==> config.mk <==
export PLATFORM = ihp-sg13g2
export DESIGN_NAME = apu_envelope_length_unit
export DESIGN_NICKNAME = d
export VERILOG_FILES = /design/src/rtl/apu_pkg.sv /design/src/rtl/apu_envelope.sv /design/src/rtl/apu_envelope_length_unit.sv
export SDC_FILE = /design/constraint.sdc
export NUM_CORES = 1
export LEC_CHECK = 0
export ABC_AREA = 1
export ABC_CLOCK_PERIOD_IN_PS = 1250
export BUFFER_PORTS_ARGS = -buffer_cell sg13g2_buf_2
export CAP_MARGIN = 40
export CORE_MARGIN = 20
export CORE_UTILIZATION = 56
export CTS_CLUSTER_SIZE = 8
export DETAILED_ROUTE_END_ITERATION = 10
export GPL_TIMING_DRIVEN = 0
export PLACE_DENSITY = 0.81
export SLEW_MARGIN = 20
export SYNTH_ARGS = -nofsm -noshare
export SYNTH_HDL_FRONTEND = slang
export SYNTH_SLANG_ARGS = --single-unit
==> constraint.sdc <==
create_clock -name clk -period 1.25 [get_ports clk]
set_input_delay 0.125 -clock clk [delete_from_list [all_inputs] [get_ports clk]]
set_output_delay 0.125 -clock clk [all_outputs]
set_load 0.01 [all_outputs]
==> src/rtl/apu_pkg.sv <==
// Shared types, constants and helpers for the APU envelope / length-counter slice.
package apu_pkg;

    typedef struct packed {
        logic       halt;
        logic       const_vol;
        logic [3:0] vol;
    } ctrl_reg_t;

    // Length-counter load values, indexed by the 5-bit field of $4003/$400F.
    localparam logic [7:0] LENGTH_TABLE [32] = '{
        8'd10,  8'd254, 8'd20,  8'd2,   8'd40,  8'd4,   8'd80,  8'd6,
        8'd160, 8'd8,   8'd60,  8'd10,  8'd14,  8'd12,  8'd26,  8'd14,
        8'd12,  8'd16,  8'd24,  8'd18,  8'd48,  8'd20,  8'd96,  8'd22,
        8'd192, 8'd24,  8'd72,  8'd26,  8'd16,  8'd28,  8'd32,  8'd30
    };

    // A held strobe counts once in edge mode, every cycle in level mode.
    function automatic logic wren_accept(input logic wren, input logic prev_wren,
                                         input bit edge_mode);
        return edge_mode ? (wren & ~prev_wren) : wren;
    endfunction

endpackage

==> src/rtl/apu_envelope.sv <==
// Envelope generator: start flag, divider, decay level and registered volume mux.
module apu_envelope
    import apu_pkg::*;
(
    input  logic      clk,
    input  logic      rst,
    input  logic      e_pulse,
    input  logic      start,
    input  ctrl_reg_t ctrl,
    output logic [3:0] volume
);

    logic       start_flag;
    logic [3:0] divider;
    logic [3:0] decay;

    always_ff @(posedge clk) begin
        if (rst) begin
            start_flag <= 1'b0;
            divider    <= 4'd0;
            decay      <= 4'd0;
            volume     <= 4'd0;
        end else begin
            if (e_pulse) begin
                if (start_flag) begin
                    start_flag <= 1'b0;
                    decay      <= 4'd15;
                    divider    <= ctrl.vol;
                end else if (divider == 4'd0) begin
                    divider <= ctrl.vol;
                    if (decay != 4'd0) begin
                        decay <= decay - 4'd1;
                    end else if (ctrl.halt) begin
                        decay <= 4'd15;
                    end
                end else begin
                    divider <= divider - 4'd1;
                end
            end
            // Placed after the envelope step so a coincident e_pulse sees the old flag.
            if (start) begin
                start_flag <= 1'b1;
            end
            volume <= ctrl.const_vol ? ctrl.vol : decay;
        end
    end

endmodule

==> src/rtl/apu_envelope_length_unit.sv <==
// Per-channel envelope + length counter: register write decode, enable and length state.
module apu_envelope_length_unit
    import apu_pkg::*;
#(
    parameter bit WREN_EDGE = 1'b1
) (
    input  logic       clk,
    input  logic       rst,
    input  logic       e_pulse,
    input  logic       l_pulse,
    input  logic       ctrl_wren,
    input  logic [5:0] ctrl_data,
    input  logic       len_wren,
    input  logic [4:0] len_index,
    input  logic       en_wren,
    input  logic       en_data,
    output logic [3:0] volume,
    output logic       length_active,
    output logic [7:0] length_count
);

    ctrl_reg_t ctrl_q;
    logic      enabled;
    logic      prev_ctrl_wren;
    logic      prev_len_wren;
    logic      prev_en_wren;
    logic      ctrl_acc;
    logic      len_acc;
    logic      en_acc;

    assign ctrl_acc = wren_accept(ctrl_wren, prev_ctrl_wren, WREN_EDGE);
    assign len_acc  = wren_accept(len_wren,  prev_len_wren,  WREN_EDGE);
    assign en_acc   = wren_accept(en_wren,   prev_en_wren,   WREN_EDGE);

    always_ff @(posedge clk) begin
        if (rst) begin
            ctrl_q         <= '0;
            enabled        <= 1'b0;
            prev_ctrl_wren <= 1'b0;
            prev_len_wren  <= 1'b0;
            prev_en_wren   <= 1'b0;
            length_count   <= 8'd0;
        end else begin
            prev_ctrl_wren <= ctrl_wren;
            prev_len_wren  <= len_wren;
            prev_en_wren   <= en_wren;
            if (ctrl_acc) begin
                ctrl_q <= ctrl_reg_t'(ctrl_data);
            end
            if (en_acc) begin
                enabled <= en_data;
            end
            // Enable-clear beats a load, which beats the l_pulse decrement (old halt).
            if (en_acc && !en_data) begin
                length_count <= 8'd0;
            end else if (len_acc && enabled) begin
                length_count <= LENGTH_TABLE[len_index];
            end else if (l_pulse && length_count != 8'd0 && !ctrl_q.halt) begin
                length_count <= length_count - 8'd1;
            end
        end
    end

    assign length_active = (length_count != 8'd0);

    apu_envelope u_envelope (
        .clk     (clk),
        .rst     (rst),
        .e_pulse (e_pulse),
        .start   (len_acc),
        .ctrl    (ctrl_q),
        .volume  (volume)
    );

endmodule
==> ihp-sg13g2_excerpts/config.mk <==
# From ihp-sg13g2/config.mk (excerpt)
# A value set with ?= is a default, which the design's own settings replace.
export DONT_USE_CELLS += \
sg13g2_lgcp_1 \
sg13g2_sighold \
sg13g2_slgcp_1 \
sg13g2_dfrbp_2
export IO_PLACER_V ?= Metal2
export IO_PLACER_H ?= Metal3
export MIN_ROUTING_LAYER    ?= Metal2
export MAX_ROUTING_LAYER    ?= Metal5
==> ihp-sg13g2_excerpts/tech.lef <==
# From ihp-sg13g2/lef/sg13g2_tech.lef (excerpt)
LAYER Metal2
  TYPE ROUTING ;
  DIRECTION VERTICAL ;
  PITCH 0.48 ;
  WIDTH 0.20 ;
END Metal2
LAYER Metal3
  TYPE ROUTING ;
  DIRECTION HORIZONTAL ;
  PITCH 0.42 ;
  WIDTH 0.20 ;
END Metal3
LAYER Metal4
  TYPE ROUTING ;
  DIRECTION VERTICAL ;
  PITCH 0.48 ;
  WIDTH 0.20 ;
END Metal4
LAYER Metal5
  TYPE ROUTING ;
  DIRECTION HORIZONTAL ;
  PITCH 0.42 ;
  WIDTH 0.20 ;
END Metal5
# From ihp-sg13g2/lef/sg13g2_stdcell.lef (excerpt)
SITE CoreSite
  CLASS CORE ;
  SIZE 0.48 BY 3.78 ;
END CoreSite
==> ihp-sg13g2_excerpts/setRC.tcl <==
# From ihp-sg13g2/setRC.tcl (excerpt)
# kohm/um and pF/um, for estimates until the routed wires are extracted.
set_layer_rc -layer Metal2 -resistance 2.53519E-03 -capacitance 1.69121E-04
set_layer_rc -layer Metal3 -resistance 1.54329E-03 -capacitance 1.82832E-04
set_layer_rc -layer Metal4 -resistance 6.31424E-04 -capacitance 1.66454E-04
set_layer_rc -layer Metal5 -resistance 6.84051E-04 -capacitance 8.57431E-05
set_wire_rc -signal -resistance 2.07259E-03 -capacitance 1.73072E-04
set_wire_rc -clock -resistance 2.48603E-03 -capacitance 1.44812E-04
==> ihp-sg13g2_excerpts/cells.lib <==
/* Parts of the Liberty data used for synthesis and timing (excerpt, values as in the source).
   Cells: for some kinds of gate, the type with the most total area after synthesis (run 1). It also
   covers part of the worst setup path after synthesis (run 1). Delay tables are given for some arcs
   of that path. Everything else is left out. */
/* ihp-sg13g2/lib/sg13g2_stdcell_typ_1p20V_25C.lib */
library (sg13g2_stdcell_typ_1p20V_25C) {
  delay_model : table_lookup;
  capacitive_load_unit (1,pf);
  leakage_power_unit : "1pW";
  time_unit : "1ns";
  voltage_unit : "1V";
  nom_temperature : 25;
  nom_voltage : 1.2;
  operating_conditions (sg13g2_stdcell_typ_1p20V_25C) {
    process : 1;
    temperature : 25;
    voltage : 1.2;
  }
  lu_table_template (TIMING_DELAY_7x7ds1) {
    variable_1 : input_net_transition;
    variable_2 : total_output_net_capacitance;
  }
  cell (sg13g2_a21oi_1) {
    area : 9.072;
    cell_leakage_power : 114.477;
    pin (Y) {
      direction : "output";
      function : "!((A1*A2)+B1)";
      timing () {
        related_pin : "A1";
        timing_sense : negative_unate;
        timing_type : combinational;
        cell_rise (TIMING_DELAY_7x7ds1) {
          index_1 ("0.0186, 0.0966, 0.174, 0.3294, 0.6408, 1.263, 2.5074");
          index_2 ("0.001, 0.0234, 0.039, 0.0648, 0.108, 0.18, 0.3");
          values ( \
            "0.0469102, 0.178703, 0.268736, 0.417645, 0.666346, 1.08112, 1.77306", \
            "0.0726478, 0.211162, 0.301619, 0.450773, 0.700058, 1.11469, 1.80719", \
            "0.0867366, 0.238452, 0.33006, 0.479457, 0.728737, 1.14493, 1.8359", \
            "0.104241, 0.286579, 0.384197, 0.536899, 0.787412, 1.20277, 1.8944", \
            "0.123357, 0.362764, 0.476565, 0.644055, 0.90416, 1.32262, 2.015", \
            "0.142695, 0.469674, 0.613915, 0.814119, 1.10644, 1.5496, 2.25152", \
            "0.167298, 0.610371, 0.806202, 1.06678, 1.42268, 1.93598, 2.69387" \
          );
        }
      }
    }
    pin (A1) {
      direction : "input";
      capacitance : 0.00301392;
    }
    pin (A2) {
      direction : "input";
      capacitance : 0.00304949;
    }
    pin (B1) {
      direction : "input";
      capacitance : 0.00287829;
    }
  }
  cell (sg13g2_and2_1) {
    area : 9.072;
    pin (X) {
      direction : "output";
      function : "(A*B)";
      timing () {
        related_pin : "B";
        timing_sense : positive_unate;
        timing_type : combinational;
        cell_fall (TIMING_DELAY_7x7ds1) {
          index_1 ("0.0186, 0.0966, 0.174, 0.3294, 0.6408, 1.263, 2.5074");
          index_2 ("0.001, 0.0234, 0.039, 0.0648, 0.108, 0.18, 0.3");
          values ( \
            "0.0614448, 0.117965, 0.153018, 0.210706, 0.306659, 0.466508, 0.732921", \
            "0.0973659, 0.155017, 0.190214, 0.247848, 0.344, 0.503835, 0.770086", \
            "0.120862, 0.179861, 0.215178, 0.272913, 0.36892, 0.528953, 0.795142", \
            "0.154212, 0.216689, 0.252002, 0.309939, 0.406068, 0.566132, 0.832455", \
            "0.199945, 0.269128, 0.304506, 0.362277, 0.458214, 0.618285, 0.88465", \
            "0.256306, 0.336777, 0.373573, 0.431159, 0.526749, 0.68673, 0.952606", \
            "0.325908, 0.424188, 0.463893, 0.524454, 0.62005, 0.77953, 1.04597" \
          );
        }
      }
    }
    pin (A) {
      direction : "input";
      capacitance : 0.00254256;
    }
    pin (B) {
      direction : "input";
      capacitance : 0.00253612;
    }
  }
  cell (sg13g2_dfrbpq_1) {
    area : 48.9888;
    cell_leakage_power : 510.516;
    pin (Q) {
      direction : "output";
      function : "IQ";
    }
    pin (CLK) {
      direction : "input";
      capacitance : 0.00276968;
    }
    pin (D) {
      direction : "input";
      capacitance : 0.00141962;
    }
    pin (RESET_B) {
      direction : "input";
      capacitance : 0.00508666;
    }
    ff (IQ,IQN) {
      clear : "RESET_B'";
      clocked_on : "CLK";
      next_state : "D";
    }
  }
  cell (sg13g2_inv_1) {
    area : 5.4432;
    cell_leakage_power : 63.0032;
    pin (Y) {
      direction : "output";
      function : "!(A)";
    }
    pin (A) {
      direction : "input";
      capacitance : 0.00286745;
    }
  }
  cell (sg13g2_nand2_1) {
    area : 7.2576;
    cell_leakage_power : 81.2456;
    pin (Y) {
      direction : "output";
      function : "!(A*B)";
      timing () {
        related_pin : "A";
        timing_sense : negative_unate;
        timing_type : combinational;
        cell_fall (TIMING_DELAY_7x7ds1) {
          index_1 ("0.0186, 0.0966, 0.174, 0.3294, 0.6408, 1.263, 2.5074");
          index_2 ("0.001, 0.0234, 0.039, 0.0648, 0.108, 0.18, 0.3");
          values ( \
            "0.0301493, 0.124142, 0.187883, 0.29313, 0.469409, 0.762919, 1.25192", \
            "0.0529312, 0.165599, 0.230177, 0.335584, 0.511926, 0.805905, 1.2946", \
            "0.0657727, 0.201198, 0.27019, 0.377409, 0.55381, 0.84744, 1.33675", \
            "0.083334, 0.257155, 0.338092, 0.455491, 0.636576, 0.930417, 1.41947", \
            "0.108238, 0.339725, 0.442995, 0.58445, 0.789091, 1.09727, 1.58804", \
            "0.142924, 0.458353, 0.594399, 0.778627, 1.03151, 1.38982, 1.91688", \
            "0.191579, 0.617376, 0.80621, 1.05328, 1.38733, 1.84044, 2.47157" \
          );
        }
      }
    }
    pin (A) {
      direction : "input";
      capacitance : 0.00288593;
    }
    pin (B) {
      direction : "input";
      capacitance : 0.00297812;
    }
  }
  cell (sg13g2_o21ai_1) {
    area : 9.072;
    cell_leakage_power : 126.64;
    pin (Y) {
      direction : "output";
      function : "!((A1+A2)*B1)";
    }
    pin (A1) {
      direction : "input";
      capacitance : 0.00337155;
    }
    pin (A2) {
      direction : "input";
      capacitance : 0.0033406;
    }
    pin (B1) {
      direction : "input";
      capacitance : 0.00320963;
    }
  }
}
Use of the excerpt's cells after synthesis (run 1)
cells by type
  library cell                   count  total area (um2)
  dfrbpq_1                       31     1,518.7
  a21oi_1                        32     290.3
  o21ai_1                        31     281.2
  nand2_1                        38     275.8
  inv_1                          38     206.8
  and2_1                         1      9.1
  types not in the excerpt (17)  69     624.1
  total                          240    3,206.0

Cell delays on the worst setup path before layout (run 1)
No wires, ideal clock.

launch
  path kind = reg2reg
  clock arrival at the launching flip-flop = 0.0000 ns

arcs
  library cell  arc     edges       input slew (ns)  fanout  load capacitance (pF)  cell delay (ns)  output arrival (ns)
  dfrbpq_1      CLK->Q  rise->fall  0.0000           4       0.0242                 0.2020           0.2020
  nor2_2        A->Y    fall->rise  0.0812           3       0.0110                 0.0906           0.2926
  nand3_1       A->Y    rise->fall  0.0723           4       0.0165                 0.1614           0.4540
  nor3_2        C->Y    fall->rise  0.1609           3       0.0088                 0.1198           0.5738
  nand3_1       A->Y    rise->fall  0.1108           4       0.0214                 0.2103           0.7842
  a21oi_1       A1->Y   fall->rise  0.2014           5       0.0147                 0.1858           0.9700
  nand2_1       A->Y    rise->fall  0.1533           1       0.0025                 0.0709           1.0409
  and2_1        B->X    fall->fall  0.0510           1       0.0014                 0.0775           1.1183

end of the path
  data arrival time = 1.1183 ns
  data required time = 1.1332 ns
  path slack = 0.0148 ns

==> summary.md, run 1 <==
| Metric | Value |
|---|---|
| Crit start category | `flop` |
| Min-delay src | `rst` |
| Commonest cells in the netlist | `inv_1, nand2_1, a21oi_1, dfrbpq_1, o21ai_1` |
| Area delta synth->final | `26.09%` |
| Sequential share of the synthesized area | `a little under half` |
| IO Count | `32` |
| Max Cap Viol | `0` |
| Mean post-synth cell area | `between 10 and 15 µm²` |
| CTS clk-pin slew, worst paths | `about 0.040 ns` |
| PortBufs | `31` |
| Critical path arrival | `about 1.3 ns` |
| Critical R2R Capture | `length_count[3]$_SDFFE_PP0P_` |
| H-tree depth | `3` |
| CTS buffer count | `9` |
| # Taps | `0` |
| Pins over their fanout limit | `0` |
| Crit Reg-Reg Startpoint | `length_count[1]$_SDFFE_PP0P_` |
| Fin. max-slew vios | `0` |
| Initial antenna violation count | `0` |
| Core area | `5412 µm²` |
| Crit Path Class | `reg2reg` |
| Worst Path Required | `1.35 ns` |
| Compound-cell area share of the yosys netlist | `19.41%` |
| All-Layer GR Usage | `a little over 6%` |
| Die Y | `~120 µm` |
| Crit-path slowest cell | `dfrbpq_2` |
| Remaining Overflow, GRT | `0` |
| Largest net degree at the start of global routing | `9` |
| RSZ-0062 raised after global routing | `true` |
| FILL cells | `260` |
| CTS tree | `built` |
| Register-to-Register Path Depth | `8` |
| Fin crit share | `99.26%` |
| CP max stage delay | `~0.19 ns` |
| Number of global-route vias before repair | `about 1700` |
| Synth Instances | `between 200 and 250` |
| Crit. End Element | `flop` |
| Largest family of logic cells by synthesized area | `simple AND/OR/NAND/NOR gates` |
| Die Width | `about 120 µm` |
| Share of Yosys cell area claimed by the top area cell type | `47.37%` |
| FMAX | `0.8060 GHz` |
| Final Hold Vio Count | `0` |
| Largest cells by area after synthesis | `dfrbpq_1, a21oi_1, o21ai_1` |
| Vias | `~1800` |
| Maximum vdd drop | `a little over 8 mV` |
| Final instance area | `about 4000 µm²` |
| # diodes | `0` |
| Post-synthesis simple-gate area fraction | `about a quarter` |
| Xor/xnor share of the synthesized area | `between 1 and 1.5%` |
| Crit path cell chain | `nor2_2, nand3_1, nor3_2, nand3_1, buf_2, a21oi_2, nand2_1, and2_1` |
| DRC viols | `0` |
| Cell taking the most area after synthesis | `dfrbpq_1` |
| Seq cells post-synth | `31` |
| Antenna-violating nets left | `0` |
| Critical Path Fanout Max | `5` |
| RePlAce Congestion | `about 0.48` |
| Mux cell area share after synthesis | `0%` |
| Global-route wire length before repair | `around 9.3 mm` |
| Min Hold Slack | `~0.035 ns` |
| Rel. slew slack | `92.20%` |
| Worst hold path depth | `2` |
| CP dominant cell by count | `nand3_1` |
| Avg WL per Cell | `between 15 and 20 µm` |
| Clock tree buffer depth | `2` |
| DR vias/cell | `about 5.3` |
| Share of layout cells above drive strength 1 | `between 10% and 20%` |
| Clk Latency, worst-skew pair | `0.21 ns` |
| Yosys warnings | `1` |
| Outcome | `finished clean` |
| Die ar. | `~13000 µm²` |
| Initial DRC Count | `between 70 and 80` |
| Lkg Pwr | `about 110 nW` |
| Synth unique cells | `23` |
| Cts hold-fix bufs | `0` |
| Clock Tree Root | `buf_4` |
| Pwr dens | `between 600 and 700 nW/µm²` |
| TritonRoute pass-1 iters | `4` |
| DP HPWL | `4.578 mm` |
| Post-synthesis cell area | `3206 µm²` |
| Synth Flop Type | `dfrbpq_1` |
| Row count | `19` |
| Fin crit period | `between 1 and 1.5 ns` |
| Initial Utilization | `approximately 59%` |
| WHS Endpoint | `u_envelope.divider[1]$_SDFFE_PP0P_` |
| Slew @ Worst Pin | `a little under 0.2 ns` |
| Final setup fails | `0` |
| Worst Hold Class | `in2reg` |
| Final Skew | `approximately 0.0033 ns` |
| DP Area | `roughly 3700 µm²` |
| Clock sinks | `31` |
| R2R Setup Slk | `~0.0092 ns` |
| Routed WL | `6.177 mm` |
| Layout Nets | `350` |
-- power by group --
part	internal [mW]	switching, mW	total [mW]
clock network	0.265	0.227	0.492
logic	0.263	0.375	0.637
registers	1.50	0.0576	1.56
total	2.03	0.659	2.69
-- metal layers --
layer | routed length, µm | GRT usage, % | share of wire, %
Metal4 | 230 | 0 | 3.7
Metal2 | 3436 | 16.27 | 56
Metal5 | 0 | 0 | 0
Metal3 | 2510 | 9.542 | 41
-- sequential cells by signal, summed over array words and instances (netlist names) --
register	cells
u_envelope.decay	4
u_envelope.divider	4
u_envelope.start_flag	1
ctrl_q	6
prev_ctrl_wren	1
u_envelope.volume	4
prev_len_wren	1
length_count	8
prev_en_wren	1
enabled	1
-- worst max-delay path by stage --
stage | endpoint | slack, ns | from | cells past startpoint
2_1_floorplan | length_count[3]$_SDFFE_PP0P_ | 0.01 | length_count[0]$_SDFFE_PP0P_ | 7
3_3_place_gp | length_count[6]$_SDFFE_PP0P_ | -0.09 | length_count[0]$_SDFFE_PP0P_ | 8
3_5_place_dp | length_count[6]$_SDFFE_PP0P_ | -0.12 | length_count[0]$_SDFFE_PP0P_ | 8
4_1_cts | length_count[6]$_SDFFE_PP0P_ | 0.003 | length_count[0]$_SDFFE_PP0P_ | 9
5_1_grt | length_count[3]$_SDFFE_PP0P_ | -0.08 | length_count[1]$_SDFFE_PP0P_ | 8
6_report | length_count[3]$_SDFFE_PP0P_ | 0.009 | length_count[1]$_SDFFE_PP0P_ | 8
-- critical path, delay by kind of cell, from the launching register on --
family | cells | cell delay, ns
simple gates | 6 | 0.66
flops | 1 | 0.19
compound gates | 1 | 0.14
buf+inv | 1 | 0.13
-- kinds of logic (layout without fill, tap and decap cells) --
group           after synthesis  in the layout
compound gates               67             67
flops                        31             31
other cells                   1             31
xor+xnor                      3              3
simple gates                 97             97
buf+inv                      41            101
-- final cells by class --
cell class | instances | area, µm² | area share (%)
Buffer | 3 | 21.77 | 0.5386
Clock inverter | 1 | 5.443 | 0.1347
Timing Repair Buffer | 50 | 420.9 | 10.41
Multi-Input combinational cell | 167 | 1508 | 37.30
Tie cell | 31 | 225.0 | 5.566
Inverter | 38 | 208.7 | 5.162
Sequential cell | 31 | 1522 | 37.66
Clock buffer | 9 | 130.6 | 3.232
-- stage by stage --
step | instances | power [mW] | TNS (ns) | setup WS, ns | util, %
2_1_floorplan | 270 | 1.925 | 0 | 0.01483 | -
3_3_place_gp | 301 | 2.080 | -0.5423 | -0.09453 | 68.45
5_1_grt | 330 | 2.818 | -0.3780 | -0.07735 | 74.69
4_1_cts | 319 | 2.621 | 0 | 0.003015 | 72.14
6_report | 330 | 2.686 | 0 | 0.009231 | 74.69
3_5_place_dp | 305 | 2.097 | -0.6958 | -0.1215 | 68.99
-- timing repair --
| action | CTS | global route |
|---|---|---|
| setup buffers | 4 | 11 |
| resized for setup | 1 | 17 |
| setup endpoints to repair | 8 | 12 |
| pin swaps | 2 | 7 |
-- placed cells by master, fill, tap and decap left out, types with 2 or more instances in the layout --
cell type  count
dfrbpq_1      29
nand2b_1       4
nand2_2        9
o21ai_1       31
dfrbpq_2       2
a21o_1         2
buf_4          9
nand2_1       31
nand4_1        2
nor2b_1        4
buf_2         32
buf_1         21
a21oi_1       30
nor2_1        22
xnor2_1        3
tiehi         31
nand3_1       10
nor3_1         4
a21oi_2        2
nor2_2         6
inv_1         38
Note: power is estimated with default switching activity, not from simulation.
==> run 2, diff against run 1 <==
CORE_MARGIN = 24   (was 20)
SETUP_SLACK_MARGIN = 0.02   (was default)
TNS_END_PERCENT = 1   (was default)
==> run 2 against run 1 <==
Non-clock buffer count up 4. Sequential share of layout area up 0.10 points. Clock power decreased by 1%. Clock-buffer cell count did not move. The run now ends with setup timing unresolved. Largest power group unchanged. Die area up 14%. Sequential power barely moved. Cell count grew 1.2%.
==> summary.md, run 2 (synthesized netlist as in run 1, its figures left out) <==
| Metric | Value |
|---|---|
| Pwr dens | `665.3 nW/µm² (+0.13%)` |
| Final Hold Vio Count | `0 (unchanged)` |
| Critical path arrival | `1.37 ns (+0.03 ns)` |
| RSZ-0062 raised after global routing | `true` |
| Failing checks | `setup timing` |
| Rel. slew slack | `92.54% (+0.34 points)` |
| Clock sinks | `31 (unchanged)` |
| Fin crit period | `1.267 ns (+0.02621 ns)` |
| PortBufs | `31 (unchanged)` |
| Worst Hold Class | `in2reg` |
| Number of global-route vias before repair | `1689 (+2.2%)` |
| All-Layer GR Usage | `5.468% (-0.77 points)` |
| Most frequent cells in the layout | `inv_1, nand2_1, buf_2` |
| Pins over their fanout limit | `0 (unchanged)` |
| Initial antenna violation count | `0 (unchanged)` |
| Layout Nets | `354 (+1.1%)` |
| Crit. End Element | `flop` |
| Metal4 WL | `311 µm (+35%)` |
| Clock tree buffer depth | `2 (unchanged)` |
| Fin. max-slew vios | `0 (unchanged)` |
| Cts hold-fix bufs | `0 (unchanged)` |
| # Taps | `0 (unchanged)` |
| IO Count | `32 (unchanged)` |
| Routed wl Metal3 | `2.580 mm (+2.8%)` |
| Setup WS post-layout | `-0.01698 ns (-0.02621 ns)` |
| Lkg Pwr | `105.7 nW (+0.33%)` |
| Vias | `1752 (-0.34%)` |
| Fin crit share | `101.4% (+2.1 points)` |
| Max Cap Viol | `0 (unchanged)` |
| Crit Path Class | `reg2reg` |
| Final instance area | `4032 µm² (-0.27%)` |
| Routed WL | `6.262 mm (+1.4%)` |
| DRC viols | `0 (unchanged)` |
| Share of layout cells above drive strength 1 | `15.87% (-3.2 points)` |
| Avg WL per Cell | `18.75 µm (+0.16%)` |
| Clk Latency, worst-skew pair | `0.21 ns (about the same)` |
| Largest net degree at the start of global routing | `9 (unchanged)` |
| Top reg by flops | `length_count` |
| Final setup fails | `1 (+1)` |
| Worst Path Required | `1.35 ns (about the same)` |
| Die ar. | `15290 µm² (+14%)` |
| Max reg flops | `8 (unchanged)` |
| Min Hold Slack | `0.03645 ns (+0.001284 ns)` |
| DP HPWL | `4.747 mm (+3.7%)` |
| CTS tree | `built` |
| Area delta synth->final | `25.75%` |
| CTS clk-pin slew, worst paths | `0.04 ns (about the same)` |
| Biggest regs | `length_count (8), ctrl_q (6)` |
| RePlAce Congestion | `0.4917 (+1.7%)` |
| FMAX | `0.7893 GHz (-2.1%)` |
| FILL cells | `263 (+1.2%)` |
| Antenna-violating nets left | `0 (unchanged)` |
| Commonest non-fill, non-tap cell in the layout | `inv_1` |
| Outcome | `finished, violations left` |
| Remaining Overflow, GRT | `0 (unchanged)` |
| Die Y | `123.7 µm (+6.9%)` |
| Row count | `19 (unchanged)` |
| Slew @ Worst Pin | `0.1872 ns (-0.008416 ns)` |
| TritonRoute pass-1 iters | `4 (unchanged)` |
| Initial DRC Count | `134 (+89%)` |
| Core area | `5412 µm² (unchanged)` |
| CTS buffer count | `9 (unchanged)` |
| Setup TNS Final | `-0.01698 ns (-0.01698 ns)` |
| Global-route wire length before repair | `9.561 mm (+3.2%)` |
| H-tree depth | `3 (unchanged)` |
| Critical Path Fanout Max | `5 (unchanged)` |
| Initial Utilization | `59.24% (unchanged)` |
| Clock Tree Root | `buf_4` |
| Final Skew | `0.006804 ns (+0.003467 ns)` |
| Crit start category | `flop` |
| # diodes | `0 (unchanged)` |
| DP Area | `3734 µm² (unchanged)` |
| Maximum vdd drop | `5.375 mV (-35%)` |
| DR vias/cell | `5.246 (-1.5%)` |
| Dpl ws | `-0.1202 ns (+0.001222 ns)` |
| Die Width | `123.7 µm (+6.9%)` |
| Wl on Metal2 | `3.348 mm (-2.6%)` |
[run 2: power breakdown]
part | internal, mW | total (mW) | switching, mW
clock network | 0.265 | 0.486 | 0.221
logic | 0.269 | 0.640 | 0.371
registers | 1.50 | 1.56 | 0.0566
total | 2.03 | 2.68 | 0.649
[run 2: what timing repair did]
action                     CTS  global route
resized for setup            1             7
setup buffers                6            14
pin swaps                    2             6
setup endpoints to repair    8            12
[run 2: metrics by stage]
step | instances | power (mW) | utilization, %
finish | 334 | 2.682 | 74.49
global route | 334 | 2.823 | 74.49
CTS | 321 | 2.628 | 72.41
detailed placement | 305 | 2.103 | 68.99
global placement | 301 | 2.081 | 68.45
floorplan | 270 | 1.925 | -
[run 2: layout make-up]
class	count	area (µm²)	share of cell area [%]
Sequential cell	31	1522	37.76
Multi-Input combinational cell	167	1466	36.36
Timing Repair Buffer	54	451.8	11.21
Tie cell	31	225.0	5.581
Inverter	38	208.7	5.176
Clock buffer	9	130.6	3.240
Buffer	3	21.77	0.5401
Clock inverter	1	5.443	0.1350
[run 2: path summary, 6_finish.rpt]
path	from	end	slack, ns	depth (start not counted)
hold / removal	rst	u_envelope.divider[1]$_SDFFE_PP0P_	0.04	2
setup reg to reg	length_count[1]$_SDFFE_PP0P_	length_count[6]$_SDFFE_PP0P_	-0.02	9
hold reg to reg	u_envelope.divider[3]$_SDFFE_PP0P_	u_envelope.divider[3]$_SDFFE_PP0P_	0.31	2
setup / recovery	length_count[1]$_SDFFE_PP0P_	length_count[6]$_SDFFE_PP0P_	-0.02	9
[run 2: worst max-delay path: stages, from the launching register on]
cell and delay (ns):
dfrbpq_2 0.19, nor2_2 0.08, nand3_1 0.15, nor3_2 0.13, nand3_1 0.18, buf_2 0.13
a21oi_2 0.12, nand2_1 0.10, nand2_2 0.05, nor2_1 0.03
[run 2: per-layer routing]
metal	vias to the layer above	global-route usage, %	share of wire [%]
Metal1	963	-	-
Metal2	732	14.16	53
Metal5	-	0	0.35
Metal3	55	8.394	41
Metal4	2	0	5.0
==> run 3, diff against run 2 <==
CORE_UTILIZATION = 55   (was 56)
PLACE_DENSITY = 0.79   (was 0.81)
==> run 3 against run 2 <==
The flow now finishes without violations. Via count is 0.51% lower. Wire length down 2.1%. Register-to-register slack gained 0.02 ns. Global-route usage rose by 0.13 points. First-iteration DRC count fell by 24%. Design area is 1.2% lower. Worst setup slack better by 0.024 ns. Highest routed layer is now Metal4. Sequential power hardly changed. Critical endpoint is now length_active. Cell count is 2.4% lower. Clock power increased by 1%.
==> summary.md, run 3 (synthesized netlist as in run 1, its figures left out) <==
| Metric | Value |
|---|---|
| Most frequent cells in the layout | `inv_1, nand2_1` |
| Fin. max-slew vios | `0 (unchanged)` |
| Commonest non-fill, non-tap cell in the layout | `inv_1` |
| Rel. slew slack | `91.62% (-0.92 points)` |
| Crit. End Element | `primary output` |
| Routed WL | `6.129 mm (-2.1%)` |
| FMAX | `0.8047 GHz (+2.0%)` |
| Register Area | `1522 µm² (unchanged)` |
| Fin crit share | `99.41% (-1.9 points)` |
| Maximum vdd drop | `4.813 mV (-10%)` |
| DP HPWL | `4.725 mm (-0.46%)` |
| Critical Path Fanout Max | `4 (-1)` |
| Final setup fails | `0 (-1)` |
| Critical path arrival | `1.12 ns (-0.25 ns)` |
| CP dominant cell by count | `nand3_1` |
| Final instance area | `3983 µm² (-1.2%)` |
| Number of global-route vias before repair | `1740 (+3.0%)` |
| Lkg Pwr | `107.8 nW (+1.9%)` |
| Clk Latency, worst-skew pair | `0.22 ns (about the same)` |
| Row count | `19 (unchanged)` |
| Pins over their fanout limit | `0 (unchanged)` |
| Max Cap Viol | `0 (unchanged)` |
| FILL cells | `290 (+10%)` |
| Clock Tree Root | `buf_4` |
| Worst hold path depth | `2 (unchanged)` |
| Fin crit period | `1.243 ns (-0.02431 ns)` |
| Pwr dens | `661.8 nW/µm² (-0.52%)` |
| RSZ-0062 raised after global routing | `true` |
| Area delta synth->final | `24.22%` |
| # diodes | `0 (unchanged)` |
| Final core utilization | `72.66% (-1.8 points)` |
| CTS clk-pin slew, worst paths | `0.04 ns (about the same)` |
| Outcome | `finished clean` |
| Remaining Overflow, GRT | `0 (unchanged)` |
| CTS buffer count | `9 (unchanged)` |
| DP Area | `3734 µm² (unchanged)` |
| # placed instances | `305 (unchanged)` |
| Core area | `5481 µm² (+1.3%)` |
| Avg WL per Cell | `18.80 µm (+0.28%)` |
| Crit path cell chain | `nor2_2, nand3_1, nor3_2, nand3_1, buf_2` |
| Final Skew | `0.008197 ns (+0.001393 ns)` |
| Setup WS post-layout | `0.007324 ns (+0.02431 ns)` |
| Die Y | `124.4 µm (+0.55%)` |
| H-tree depth | `3 (unchanged)` |
| Clock sinks | `31 (unchanged)` |
| Worst Path Required | `1.12 ns (-0.23 ns)` |
| TritonRoute pass-1 iters | `4 (unchanged)` |
| Top reg by flops | `length_count` |
| Clock tree buffer depth | `2 (unchanged)` |
| Worst Hold Class | `in2reg` |
| CP bufs+invs | `1 (unchanged)` |
| Fin cells | `326 (-2.4%)` |
| Die Width | `124.4 µm (+0.55%)` |
| PortBufs | `31 (unchanged)` |
| Initial DRC Count | `102 (-24%)` |
| Initial Utilization | `58.49% (-0.75 points)` |
| WHS Endpoint | `u_envelope.divider[1]$_SDFFE_PP0P_` |
| # Taps | `0 (unchanged)` |
| Delay-heaviest family, CP | `simple AND/OR/NAND/NOR gates` |
| Cts hold-fix bufs | `0 (unchanged)` |
| Multi-input gate area | `1481 µm² (+0.99%)` |
| Crit Reg-Reg Startpoint | `length_count[1]$_SDFFE_PP0P_` |
| IO Count | `32 (unchanged)` |
| DR vias/cell | `5.347 (+1.9%)` |
| Crit start category | `flop` |
| CTS tree | `built` |
| Register-to-Register Path Depth | `9 (unchanged)` |
| Final Hold Vio Count | `0 (unchanged)` |
| Critical R2R Capture | `length_count[1]$_SDFFE_PP0P_` |
| Initial antenna violation count | `0 (unchanged)` |
| Layout Nets | `346 (-2.3%)` |
| Min-delay src | `rst` |
| Dpl ws | `-0.07273 ns (+0.04751 ns)` |
| Antenna-violating nets left | `0 (unchanged)` |
| RePlAce Congestion | `0.4737 (-3.7%)` |
| Vias | `1743 (-0.51%)` |
| R2R Setup Slk | `0.007 ns (+0.02 ns)` |
| Slew @ Worst Pin | `0.2102 ns (+0.02304 ns)` |
| All-Layer GR Usage | `5.600% (+0.13 points)` |
| Share of layout cells above drive strength 1 | `16.56% (+0.70 points)` |
| Global-route wire length before repair | `9.698 mm (+1.4%)` |
| DRC viols | `0 (unchanged)` |
| Crit-path slowest cell | `nand3_1` |
| Biggest regs | `length_count (8), ctrl_q (6)` |
| Crit Path Class | `reg2out` |
| Largest net degree at the start of global routing | `9 (unchanged)` |
| Die ar. | `15460 µm² (+1.1%)` |
| CP max stage delay | `0.22 ns (+0.03 ns)` |
| Max reg flops | `8 (unchanged)` |
==> run 3: worst max-delay path by stage <==
stage / from / end / slack (ns) / cells after the start
after detailed placement: length_count[0]$_SDFFE_PP0P_ / length_count[3]$_SDFFE_PP0P_ / -0.07 / 7
after global routing: length_count[1]$_SDFFE_PP0P_ / length_active / -0.04 / 5
after global placement: length_count[0]$_SDFFE_PP0P_ / length_count[3]$_SDFFE_PP0P_ / -0.07 / 7
after CTS: length_count[0]$_SDFFE_PP0P_ / length_count[1]$_SDFFE_PP0P_ / 0.02 / 9
final: length_count[1]$_SDFFE_PP0P_ / length_active / 0.007 / 5
after floorplan: length_count[0]$_SDFFE_PP0P_ / length_count[3]$_SDFFE_PP0P_ / 0.01 / 7
==> run 3: layout make-up <==
type                            instances  area share [%]
Buffer                                  3          0.5467
Clock buffer                            9           3.280
Multi-Input combinational cell        167           37.18
Inverter                               38           5.194
Timing Repair Buffer                   46           9.795
Sequential cell                        31           38.22
Clock inverter                          1          0.1367
Tie cell                               31           5.649
==> run 3: power breakdown <==
group / internal [mW] / total, mW / switching (mW)
sequential: 1.50 / 1.56 / 0.0601
clock: 0.265 / 0.493 / 0.228
combinational: 0.243 / 0.584 / 0.341
==> run 3: layer usage <==
| layer | GRT usage (%) | wire length [µm] |
|---|---|---|
| Metal2 | 13.71 | 3097 |
| Metal3 | 9.103 | 2704 |
| Metal4 | 0.1192 | 327 |
| Metal5 | 0 | 0 |
==> run 3: timing repair <==
action | in CTS | in global routing
resized for setup | 0 | 9
pin swaps | 2 | 4
setup buffers | 4 | 7
hold endpoints to repair | 0 | 0
endpoints found under the setup margin | 8 | 12
==> run 3: through the flow <==
stage | hold WS (ns) | setup TNS (ns) | total power, mW
6_report | 0.03161 | 0 | 2.636
3_5_place_dp | 0.2569 | -0.4156 | 2.097
5_1_grt | 0.01104 | -0.1577 | 2.777
3_3_place_gp | 0.2527 | -0.3617 | 2.080
2_1_floorplan | 0.1777 | 0 | 1.925
4_1_cts | 0.02254 | 0 | 2.617
